### config.mk
export PLATFORM = asap7
export DESIGN_NAME = engine_ctrl
export DESIGN_NICKNAME = d
export VERILOG_FILES = /design/src/rtl/engine_ctrl.sv
export SDC_FILE = /design/constraint.sdc
export NUM_CORES = 1
export LEC_CHECK = 0
export ABC_AREA = 1
export BUFFER_PORTS_ARGS = -buffer_cell BUFx3_ASAP7_75t_R
export CORE_ASPECT_RATIO = 0.6
export CORE_MARGIN = 1.5
export CORE_UTILIZATION = 30
export CORNER = BC
export DETAILED_ROUTE_END_ITERATION = 16
export PLACE_DENSITY = 0.75
export SYNTH_ARGS = -nofsm -noshare
export SYNTH_HDL_FRONTEND = slang
export SYNTH_SLANG_ARGS = --single-unit
### constraint.sdc
# times in ps, capacitances in fF
create_clock -name clk -period 160 [get_ports clk]
set_input_delay 32 -clock clk [delete_from_list [all_inputs] [get_ports clk]]
set_output_delay 32 -clock clk [all_outputs]
set_load 0.5 [all_outputs]
### src/rtl/engine_ctrl.sv
// engine_ctrl: sequencing controller for a single-bin SAT solving engine.
//
// The controller starts with level-0 implication and then loops through
// decide -> imply, or conflict -> analyze -> backtrack -> imply.  It stops
// when the bin is satisfied, unsatisfiable at level 0, or when analysis asks
// for a backtrack into a different bin.  Each sub-unit is driven by a
// level-style request that is held until that unit returns its done pulse.
// Decision requests are the exception: they are a single-cycle pulse.
//
// Optional feature macro: ENGINE_CTRL_STATS_EN
//   When defined, num_decisions_o and num_conflicts_o are live 32-bit
//   counters that clear whenever a new start is accepted.
//   When undefined, both ports stay on the interface but are tied to zero,
//   and no counter registers are built.

module engine_ctrl #(
    parameter int WIDTH_LVL    = 16,
    parameter int WIDTH_BIN_ID = 10
) (
    input  logic                    clk,
    input  logic                    rst,
    input  logic                    start_i,
    input  logic                    all_assigned_i,
    input  logic [WIDTH_LVL-1:0]    cur_lvl_i,
    input  logic [WIDTH_BIN_ID-1:0] cur_bin_num_i,
    input  logic [WIDTH_BIN_ID-1:0] bkt_bin_i,
    input  logic [WIDTH_LVL-1:0]    bkt_lvl_i,
    input  logic                    done_decision_i,
    input  logic                    done_imply_i,
    input  logic                    find_conflict_i,
    input  logic                    done_analyze_i,
    input  logic                    done_bkt_cur_bin_i,
    output logic                    start_decision_o,
    output logic                    apply_imply_o,
    output logic                    apply_analyze_o,
    output logic                    apply_bkt_cur_bin_o,
    output logic                    busy_o,
    output logic                    done_o,
    output logic [1:0]              result_o,
    output logic [31:0]             num_decisions_o,
    output logic [31:0]             num_conflicts_o
);

    // Completion codes reported on result_o.
    localparam logic [1:0] RES_SAT           = 2'd0;
    localparam logic [1:0] RES_UNSAT         = 2'd1;
    localparam logic [1:0] RES_BKT_OTHER_BIN = 2'd2;

    typedef enum logic [2:0] {
        IDLE     = 3'd0,
        DECIDE   = 3'd1,
        WAIT_DEC = 3'd2,
        IMPLY    = 3'd3,
        ANALYZE  = 3'd4,
        ANA_REL  = 3'd5,
        BKT      = 3'd6,
        DONE     = 3'd7
    } state_t;

    state_t     state;
    state_t     state_next;
    logic [1:0] result;
    logic [1:0] result_next;

    // The backtrack level belongs to the backtrack unit itself.  It is part
    // of the interface so that the whole handshake bundle is visible in one
    // place, but the sequencing here does not depend on it.
    logic unused_bkt_lvl;
    assign unused_bkt_lvl = ^bkt_lvl_i;

    // State register; a synchronous active-low reset aborts any operation.
    always_ff @(posedge clk) begin
        if (!rst) begin
            state <= IDLE;
        end else begin
            state <= state_next;
        end
    end

    // Capture the completion code on the edge that enters DONE, then hold it
    // until the next completion so software can read it at leisure.
    always_ff @(posedge clk) begin
        if (!rst) begin
            result <= RES_SAT;
        end else if ((state_next == DONE) && (state != DONE)) begin
            result <= result_next;
        end
    end

    // Next-state and request decode.  Each request is a pure function of the
    // registered state, so at most one request can be high in any cycle, and
    // handshake inputs are only looked at in the state that waits for them.
    always_comb begin
        state_next          = state;
        result_next         = result;
        start_decision_o    = 1'b0;
        apply_imply_o       = 1'b0;
        apply_analyze_o     = 1'b0;
        apply_bkt_cur_bin_o = 1'b0;
        busy_o              = 1'b0;
        done_o              = 1'b0;

        case (state)
            IDLE: begin
                // Level-0 implications are propagated before the first decision.
                if (start_i) begin
                    state_next = IMPLY;
                end
            end

            DECIDE: begin
                busy_o           = 1'b1;
                start_decision_o = 1'b1;
                state_next       = WAIT_DEC;
            end

            WAIT_DEC: begin
                busy_o = 1'b1;
                if (done_decision_i) begin
                    state_next = IMPLY;
                end
            end

            IMPLY: begin
                busy_o        = 1'b1;
                apply_imply_o = 1'b1;
                if (done_imply_i) begin
                    if (find_conflict_i) begin
                        if (cur_lvl_i == '0) begin
                            state_next  = DONE;
                            result_next = RES_UNSAT;
                        end else begin
                            state_next = ANALYZE;
                        end
                    end else if (all_assigned_i) begin
                        state_next  = DONE;
                        result_next = RES_SAT;
                    end else begin
                        state_next = DECIDE;
                    end
                end
            end

            ANALYZE: begin
                busy_o          = 1'b1;
                apply_analyze_o = 1'b1;
                if (done_analyze_i) begin
                    state_next = ANA_REL;
                end
            end

            ANA_REL: begin
                // One quiet cycle lets the analyzer's state list return to its
                // idle state before the backtrack target is compared.
                busy_o = 1'b1;
                if (bkt_bin_i != cur_bin_num_i) begin
                    state_next  = DONE;
                    result_next = RES_BKT_OTHER_BIN;
                end else begin
                    state_next = BKT;
                end
            end

            BKT: begin
                busy_o              = 1'b1;
                apply_bkt_cur_bin_o = 1'b1;
                if (done_bkt_cur_bin_i) begin
                    // Re-imply so that the learnt clause propagates.
                    state_next = IMPLY;
                end
            end

            DONE: begin
                done_o     = 1'b1;
                state_next = IDLE;
            end

            default: begin
                state_next = IDLE;
            end
        endcase
    end

    assign result_o = result;

`ifdef ENGINE_CTRL_STATS_EN
    logic [31:0] decisions;
    logic [31:0] conflicts;

    // Statistics: one count per decision pulse and per entry to ANALYZE.
    // Both counters clear on an accepted start and wrap naturally at 2^32.
    always_ff @(posedge clk) begin
        if (!rst) begin
            decisions <= '0;
            conflicts <= '0;
        end else if ((state == IDLE) && start_i) begin
            decisions <= '0;
            conflicts <= '0;
        end else begin
            if (state == DECIDE) begin
                decisions <= decisions + 32'd1;
            end
            if ((state == IMPLY) && (state_next == ANALYZE)) begin
                conflicts <= conflicts + 32'd1;
            end
        end
    end

    assign num_decisions_o = decisions;
    assign num_conflicts_o = conflicts;
`else
    assign num_decisions_o = '0;
    assign num_conflicts_o = '0;
`endif

endmodule

* Word-level counts from Yosys, hierarchy flattened *
Index checks and enable logic that the tools add are counted.

word-level totals
  flip-flop bits (word level) = 5
  input bits = 61
  output and inout bits = 72
  word-level logic and storage cells = 44

cells by class
  equal/unequal tests = 14
  multiplexer cells = 22
  reduce and logical (&&, ||, !) cells = 6

operators with widths
  kind                                                  count
  case mux 3 bit (8 select lines)                       1
  two-way mux 3 bit                                     7
  logical NOT 16 bit                                    1
  equality test 3 bit (second input constant)           5
  two-way mux 2 bit                                     6
  != test 10 bit                                        1
  != test 3 bit (second input constant)                 3
  two-way mux 1 bit                                     7
  equality test 3 x 2 -> 1 bit (second input constant)  2
  AND reduction 6 bit                                   1
  OR reduction 6 bit                                    1
  != test 2 bit (second input constant)                 2
  case mux 2 bit (2 select lines)                       1
  equality test 3 x 1 -> 1 bit (second input constant)  1
  logical NOT 3 bit                                     1
  nonzero test 2 bit                                    1
  logical AND 1 bit                                     1

* Depth between registers and ports, before layout *
Gate-level depths: netlist of the first run.

  depth after elaboration = 8
  mapped depth = 8
  gate-level depth less buffers = 8

* Worst setup path after synthesis of the first run *
Ideal clock, no wire load.

  path kind = register to register
  from = register state[0]
  to = register result[0], in the netlist result_o[0]
  setup time = 11.3 ps
  arrival = 142.2 ps
  path slack = 6.5 ps
  stages on the path, launching flop included = 7
  period minus slack after synthesis = 153.5 ps
  cell sequence = DFFHQNx1 INVx2 AND3x1 INVx1 AND2x2 NAND3x1 AOI21x1

between the ends
  longest elaborated chain between the ends = 5

ends and longest elaborated chain
  what                                         line  RTL
  start, declared                              60    state_t state;
  start signal, assigned                       76    state <= state_next;
  equality test 3 bit (tied with other cells)  103   case (state)
  case mux 3 bit (8 select lines)              103
  equality test 3 bit                          85    end else if ((state_next == DONE) && (state != DONE)) begin
  logical AND 1 bit                            85
  AND reduction 6 bit (no source line)         -
  end signal, assigned                         86    result <= result_next;
  end, declared                                62    logic [1:0] result;

Parallel ways exist; a longest one is shown, timed or not.
A chain may end at the register's enable or synchronous reset.

* Final worst setup path of the first run *
  from = register state[0]
  to = output apply_bkt_cur_bin_o

between the ends
  longest elaborated chain between the ends = 2

ends and longest elaborated chain
  what                 line  RTL
  equality test 3 bit  103
  two-way mux 1 bit    103
  end, declared        36    output logic apply_bkt_cur_bin_o,

No other way between the ends.

==> results of run 1 <==
[critical path, stage by stage (launching register included)]
cell,delay [ps]
DFFHQNx2,52
INVx2,11
BUFx6f,14
NOR2x2,6
AND2x2,14
BUFx3,11
[worst max-delay path by stage]
stage	start	end	cells past startpoint	slack [ps]
after floorplan	state[0]	result_o[0]	6	6
after global placement	cur_bin_num_i[9]	state[0]	7	4
after detailed placement	cur_bin_num_i[9]	state[0]	7	3
after CTS	state[0]	apply_bkt_cur_bin_o	5	-9
after global routing	state[0]	apply_bkt_cur_bin_o	5	-13
final	state[0]	apply_bkt_cur_bin_o	5	-10
[per-stage QoR]
step / setup slack [ps] / std cells / setup TNS (ps)
after floorplan: 6.475 / 235 / 0
after CTS: -9.424 / 273 / -26.39
final: -9.757 / 275 / -26.46
after global routing: -12.76 / 275 / -44.93
after detailed placement: 2.956 / 266 / 0
after global placement: 3.824 / 266 / 0
[cell type report]
type                    count  share of cell area [%]
clock buffers               4                   1.365
well taps                  40                   5.461
tie cells                  64                   13.11
flip-flops and latches      5                   7.031
multi-input cells          89                   44.91
inverters                  12                   2.730
repair buffers             61                   25.39
[metal layers]
metal  part of all wire (%)  global-route usage, %
M2                       33                  8.548
M3                       32                  7.246
M4                       18                  4.083
M5                       16                  4.058
M6                        0                      0
M7                        0                      0
[repair_timing]
item                                    4_1_cts  5_1_grt
gates cloned                                  0        0
endpoints found under the setup margin        6        5
setup buffers                                 3        2
gates resized for setup                       6        4
pin swaps                                     1        3
hold endpoints to repair                      0        0
[power by group through the flow]
stage | clock [mW] | sequential (mW) | combinational [mW]
global placement | 0 | 0.0597 | 0.131
finish | 0.0524 | 0.0594 | 0.145
CTS | 0.0527 | 0.0593 | 0.140
global route | 0.0549 | 0.0597 | 0.154
floorplan | 0 | 0.0569 | 0.114
detailed placement | 0 | 0.0599 | 0.132
[cells by family after synthesis]
family                    after synthesis  share of synthesized area, %
xor gates and xnor gates               10                         9.813
other                                   1                        0.2676
AOI/OAI and AO/OA                      22                         15.08
DFF                                     5                         8.921
buffers and inverters                  77                         32.92
and+or+nand+nor                        57                         33.01
[flip-flops by register name, indices dropped and copies added, names as in the netlist]
signal / count
result_o: 2
state: 3
[cells in the mapped netlist (2+ instances only)]
cell type,count
AND2x2,10
DFFHQNx1,5
OAI21x1,6
AND3x1,2
INVx2,3
NAND2x1,13
AOI21x1,7
XNOR2x2,6
BUFx2,64
XOR2x2,4
NOR2x1,26
AO21x1,5
NAND3x1,3
INVx1,9
==> flow_summary.toml, run 1 <==
[clocking]
cts_tree = "done"
clk_latency_ps = 26
clkSinkCount = 5
clockBufferDepth = 2
cts-root-buf = "BUFx2"
cts-buffers-inserted = 3
hold_buffers = 0
htree_levels = 1
clk_pin_slew_ps = 9

[layout]
antenna_cells = 0
drive_above_1_share_pct = 42.13
area_growth_pct = 30.69
fin_util_pct = 41.62
fillers = 297
fin_nets = 297
multi_input_area_um2 = 9.594
layout_commonest_cell = "TIELOx1"
regArea_um2 = 1.502
layout_common_cells = "64 x TIELOx1, 59 x BUFx3, 25 x NOR2x1, 13 x NAND2x1, 9 x AND2x2"
final_area_um2 = 21.36

[routing]
wirelength_um = 432
post_drt_wl_per_cell_um = 1.571
drcViolationCount = 0
wl_m4_um = 77
drt-pass1-iter-count = 1
wl_m2_um = 144
wl_m3_um = 140
drtAntennaViolNets = 0
drt-initial-drc-count = 0
num_vias = 1341
viasPerCell = 4.876

[pwr]
power_frac_seq_pct = 23.1
comb_power_share_pct = 56.5
cellPowerDensity_nw_per_um2 = 12050
vdd_ir_drop_max_mv = 2.402
clkPwrFrac_pct = 20.4
power_mw = 0.2573
power.leakage_nw = 12.87
internal_power_mw = 0.1680
switching_share_pct = 34.72
power.switching_mw = 0.08932

[global_route]
grt_max_degree = 7
grt_remaining_overflow = 0
track_usage_pct = 4.727
grt_first_pass_wirelength_um = 664
grt_pass1_vias = 1328

[worst_setup_path]
crit_fanout = 5
end_kind = "output port"
start_kind = "flip-flop"
reg2reg_depth = 8
rrSetupSlack_ps = -0.2
r2r-end = "state[0]"
crit_required_ps = 128
cp.arrival_ps = 138
reg2reg_from = "state[0]"
worstSetupPathType = "flip-flop to output port"

[sta]
setup_viol = 5
finalCritPeriodShare_pct = 106.1
finalCriticalPeriod_ps = 169.8
fin_ws_ps = -9.757
fmaxAchievable_ghz = 5.891
rsz0062_at_grt = "true"
slew_headroom_pct = 88.72
worstMarginPinSlew_ps = 36.11
holdWs_ps = 19.13
slew_viol_final = 0
skew_ps = 1.086
hold_viol_final = 0

[outcome]
violations = "negative setup slack"
status = "finished with violations"

[logic_synthesis]
ys_seq_area_share_pct = 8.921
synth_area_um2 = 16.34
synthDistinctLibCells = 23
synth.area.top_cells = "BUFx2 29%, NOR2x1 14%, DFFHQNx1 8.9%"
synth.largest_area_cell = "BUFx2"
ys_async_sr_fraction_pct = 0
ys.flop_type = "DFFHQNx1"
avgSynthCellArea_um2 = 0.09502
synth-seq-cells = 5
synth_cells = 172
yosysTopAreaCellShare_pct = 28.55
ys_warn_count = 1

[floorplanning]
io-pin-count = 133
fp-row-count = 20
die_w_um = 12.53
core_um2 = 51.32
die_h_um = 8.717
dieArea_um2 = 109.2
initial_core_util_pct = 31.85

[job]
max_cap_violations = 0

[hold_path]
hold_class = "primary input to flip-flop"
hold_depth = 2
worstHoldEndpoint = "state[2]"
min_from = "rst"

[placed_design]
dp_hpwl_um = 411.1
gp_congestion = 0.5186
placed_area_um2 = 20.35
numPortBuffers = 52
Power figures use the tool's default switching activity.
==> run 2, diff against run 1 <==
- SETUP_SLACK_MARGIN: not set -> 50.0
==> flow_summary.toml, run 2 (synthesized netlist as in run 1, its figures left out) <==
[worst_setup_path]
cp_num_buf_inv = 1
cp.arrival_ps = 133
max_stage_delay_ps = 54
cp_top_family = "flip-flops"
cp_slowest_cell = "DFFHQNx2"
rrSetupSlack_ps = 3
cp_cell_sequence = "NOR2x2 -> AND2x4 -> NOR2x1 -> BUFx3"
end_kind = "output port"
crit_required_ps = 128
start_kind = "flip-flop"
worstSetupPathType = "flip-flop to output port"
crit_fanout = 4

[floorplanning]
initial_core_util_pct = 31.85
fp-row-count = 20
die_h_um = 8.717
core_um2 = 51.32
io-pin-count = 133
dieArea_um2 = 109.2
die_w_um = 12.53

[pwr]
power.leakage_nw = 13.74
vdd_ir_drop_max_mv = 2.832
power_mw = 0.2660
cellPowerDensity_nw_per_um2 = 12070

[sta]
fmaxAchievable_ghz = 6.043
slew_viol_final = 0
hold_viol_final = 0
setup_viol = 3
fin_ws_ps = -5.473
finalCriticalPeriod_ps = 165.5
skew_ps = 1.026
worstMarginPinSlew_ps = 36.55
finalCritPeriodShare_pct = 103.4
rsz0062_at_grt = "true"
holdWs_ps = 20.37
slew_headroom_pct = 88.58

[job]
max_cap_violations = 0

[global_route]
grt_remaining_overflow = 0
grt_max_degree = 7
grt_pass1_vias = 1455
track_usage_pct = 4.842
grt_first_pass_wirelength_um = 686

[clocking]
clkSinkCount = 5
cts-buffers-inserted = 3
clk_latency_ps = 26
cts_tree = "done"
cts-root-buf = "BUFx2"
clockBufferDepth = 2
clk_pin_slew_ps = 9
htree_levels = 1
hold_buffers = 0

[layout]
area_growth_pct = 34.88
final_area_um2 = 22.05
drive_above_1_share_pct = 43.10
fin_util_pct = 42.95
layout_common_cells = "64 x TIELOx1, 61 x BUFx3, 25 x NOR2x1, 12 x NAND2x1, 9 x AND2x2"
regMostFlops = "state"
largest_reg_flops = 3
fin_nets = 301
antenna_cells = 0
layout_commonest_cell = "TIELOx1"

[routing]
drt-initial-drc-count = 2
drcViolationCount = 0
post_drt_wl_per_cell_um = 1.570
wirelength_um = 438
num_vias = 1347
drt-pass1-iter-count = 2
drtAntennaViolNets = 0
viasPerCell = 4.828

[placed_design]
gp_congestion = 0.5090
dp_hpwl_um = 404.2
pre_cts_ws_ps = 2.102
placed_area_um2 = 20.25
numPortBuffers = 52

[outcome]
status = "finished with violations"
violations = "negative setup slack"

[hold_path]
hold_class = "primary input to flip-flop"
-- run 2: repair_timing --
| action | 4_1_cts | 5_1_grt |
|---|---|---|
| gates resized for setup | 11 | 0 |
| setup buffers | 11 | 1 |
| cloned | 0 | 0 |
| setup endpoints to repair | 13 | 13 |
| pin swaps | 10 | 7 |
-- run 2: report_power, final --
group	total (mW)	leakage, nW	internal (mW)	switching [mW]
Combinational	0.157	12.7	0.0879	0.0689
Clock	0.0523	0.174	0.0327	0.0196
Sequential	0.0569	0.900	0.0525	0.00434
-- run 2: metal layers --
| layer | global-route usage, % | vias up | routed length (um) |
|---|---|---|---|
| M7 | 0 | - | 0 |
| M6 | 0 | 0 | 0 |
| M5 | 4.475 | 0 | 75 |
| M4 | 3.786 | 73 | 76 |
| M3 | 7.809 | 142 | 150 |
| M2 | 8.380 | 594 | 135 |
| M1 | - | 538 | - |
-- run 2: per-stage QoR --
stage          std cells  setup TNS, ps
2_1_floorplan        235              0
3_3_place_gp         263              0
3_5_place_dp         263              0
4_1_cts              278         -7.518
5_1_grt              279         -35.12
6_report             279         -10.24
-- run 2: worst paths after layout --
check | cells past startpoint | start | end
max | 4 | state[0] | busy_o
min | 2 | rst | state[2]
max reg2reg | 7 | state[0] | result_o[0]
min reg2reg | 4 | result_o[0] | result_o[0]
-- run 2: final cells by class --
class / instances / area (um2)
clock buffers: 4 / 0.2916
fillers: 308 / 29.28
inverters: 12 / 0.6269
multi-input cells: 89 / 9.754
flip-flops and latches: 5 / 1.487
well taps: 40 / 1.166
tie cells: 64 / 2.799
repair buffers: 65 / 5.919
==> run 3, diff against run 2 <==
- ABC_AREA: 1 -> not set
- PLACE_DENSITY: 0.75 -> 0.81
==> flow_summary.toml, run 3 <==
[global_route]
grt_max_degree = 7
grt_first_pass_wirelength_um = 584
grt_remaining_overflow = 0
track_usage_pct = 4.916
grt_pass1_vias = 1225

[floorplanning]
initial_core_util_pct = 31.67
dieArea_um2 = 93.36
io-pin-count = 133
core_um2 = 41.20
die_w_um = 11.51
fp-row-count = 18
die_h_um = 8.108

[sta]
fin_ws_ps = -10.18
hold_viol_final = 0
worstMarginPinSlew_ps = 30.31
fmaxAchievable_ghz = 5.876
slew_headroom_pct = 90.53
fin_tns_setup_ps = -24.58
rsz0062_at_grt = "true"
setup_viol = 3
slew_viol_final = 0
skew_ps = 0.9106
finalCritPeriodShare_pct = 106.4
finalCriticalPeriod_ps = 170.2

[clocking]
cts-buffers-inserted = 3
cts-root-buf = "BUFx2"
cts_tree = "done"
clkSinkCount = 5
clk_latency_ps = 27
clk_pin_slew_ps = 10
clockBufferDepth = 2
htree_levels = 1

[layout]
layout_commonest_cell = "BUFx3"
fin_util_pct = 46.32
largest_reg_flops = 3
area_growth_pct = 46.26
final_area_um2 = 19.09
layoutNonFillerInstCount = 245
layout_common_cells = "66 x BUFx3, 64 x TIELOx1, 10 x XNOR2x2, 8 x INVx1, 6 x AND3x1"
drive_above_1_share_pct = 49.76
fillers = 248
regMostFlops = "state"
antenna_cells = 0
fin_nets = 271

[placed_design]
place_inst = 230
gp_congestion = 0.5224
dp_hpwl_um = 368.8
numPortBuffers = 52
placed_area_um2 = 17.42

[worst_setup_path]
start_kind = "flip-flop"
r2r-end = "result_o[0]"
max_stage_delay_ps = 51
rrSetupSlack_ps = 2
crit_fanout = 6
critPathLaunch = "state[1]"
cp_top_family = "flip-flops"
end_kind = "output port"
crit_end = "busy_o"
reg2reg_from = "state[1]"
reg2reg_depth = 6
cp_cell_sequence = "BUFx6f -> AND3x1 -> NOR2x1 -> BUFx3"
crit_cells = 4
cp.arrival_ps = 138
crit_required_ps = 128
cp_slowest_cell = "DFFHQNx2"
cp_num_buf_inv = 2
worstSetupPathType = "flip-flop to output port"

[logic_synthesis]
synth-seq-cells = 5
synth_area_um2 = 13.05
synth.area.top_cells = "BUFx2 36%, XNOR2x2 12%, DFFHQNx1 11%"
yosysMostFrequentCell = "BUFx2"
ys_warn_count = 1
synthDistinctLibCells = 22
synth.largest_area_cell = "BUFx2"
synth_common_cells = "65 x BUFx2, 11 x INVx1, 10 x XNOR2x2"
synth_cells = 137
synth-adder-area-share_pct = 0
avgSynthCellArea_um2 = 0.09525
yosysTopAreaCellShare_pct = 36.31
ys_seq_area_share_pct = 11.17
ys_async_sr_fraction_pct = 0
synthXorXnorAreaFrac_pct = 12.29
synth_comb_area_leader = "buffers and inverters"
ys.flop_type = "DFFHQNx1"
synth_compound_area_share_pct = 16.20
yosys.area_share.simple_pct = 19.33

[hold_path]
hold_class = "primary input to flip-flop"
min_from = "rst"

[outcome]
status = "finished with violations"
violations = "negative setup slack"

[pwr]
cellPowerDensity_nw_per_um2 = 12980
power.leakage_nw = 12.40
vdd_ir_drop_max_mv = 2.809

[routing]
wirelength_um = 399
viasPerCell = 4.784
drtAntennaViolNets = 0
wl_m4_um = 67
wl_m2_um = 122
drt-pass1-iter-count = 2
post_drt_wl_per_cell_um = 1.629
wl_m3_um = 149
num_vias = 1172
drt-initial-drc-count = 7
drcViolationCount = 0

[job]
max_cap_violations = 0
==> run 3: cell count changes in the layout (fill, tap and decap cells not counted), sizes merged, moves of 5 or more <==
cell,before,now
AND2,11,4
AOI21,7,2
BUF,69,75
NAND2,13,5
NOR2,27,2
==> run 3: worst register-to-register path, stage by stage, from the launching register on <==
cell and delay (ps):
DFFHQNx2 52, NOR2x2 15, BUFx6f 15, AND3x1 20
INVx1 10, OR5x1 30, OAI21x1 7
==> run 3: repair_timing <==
action                                 4_1_cts  5_1_grt
pin swaps                                   12        6
setup buffers                                9        2
hold buffers                                 0        0
endpoints found under the hold margin        0        0
setup endpoints to repair                   13       13
resized for setup                            7        2
==> run 3: power breakdown <==
part | internal [mW] | leakage [nW] | switching [mW]
logic | 0.0842 | 11.3 | 0.0496
registers | 0.0533 | 0.893 | 0.00616
clock network | 0.0328 | 0.174 | 0.0217
==> run 3: worst min path at each step <==
stage | endpoint | slack [ps] | cells after the start
6_report | state[2] | 19 | 2
5_1_grt | state[2] | 19 | 2
4_1_cts | state[2] | 19 | 2
3_5_place_dp | result_o[1] | 48 | 3
3_3_place_gp | result_o[1] | 48 | 3
2_1_floorplan | state[1] | 32 | 1
==> run 3: routing by layer <==
layer	track usage (%)	part of all wire, %	up-vias
M7	0	0	-
M5	4.503	15	0
M4	4.219	17	73
M6	0	0	0
M2	8.100	31	509
M1	-	-	462
M3	8.038	37	128
==> run 3: cells by family (layout without fill, tap and decap cells) <==
logic type                Yosys count  count (layout)
AOI/OAI and AO/OA                  17              17
buffers and inverters              77              86
and+or+nand+nor                    27              27
DFF                                 5               5
other                               1              64
xor gates and xnor gates           10              10
==> run 3: layout make-up <==
| class | instances | area, um2 | area share (%) |
|---|---|---|---|
| repair buffers | 71 | 6.503 | 34.07 |
| multi-input cells | 54 | 6.415 | 33.61 |
| inverters | 11 | 0.5395 | 2.827 |
| clock buffers | 4 | 0.2916 | 1.528 |
| well taps | 36 | 1.050 | 5.500 |
| tie cells | 64 | 2.799 | 14.67 |
| flip-flops and latches | 5 | 1.487 | 7.792 |
==> run 3: per-stage QoR <==
step	total power, mW	hold WS (ps)	setup WS (ps)
2_1_floorplan	0.1579	32.23	4.581
3_3_place_gp	0.1774	47.77	-7.900
3_5_place_dp	0.1783	47.64	-8.558
4_1_cts	0.2431	19.04	-10.14
5_1_grt	0.2573	18.69	-13.64
6_report	0.2478	18.93	-10.18
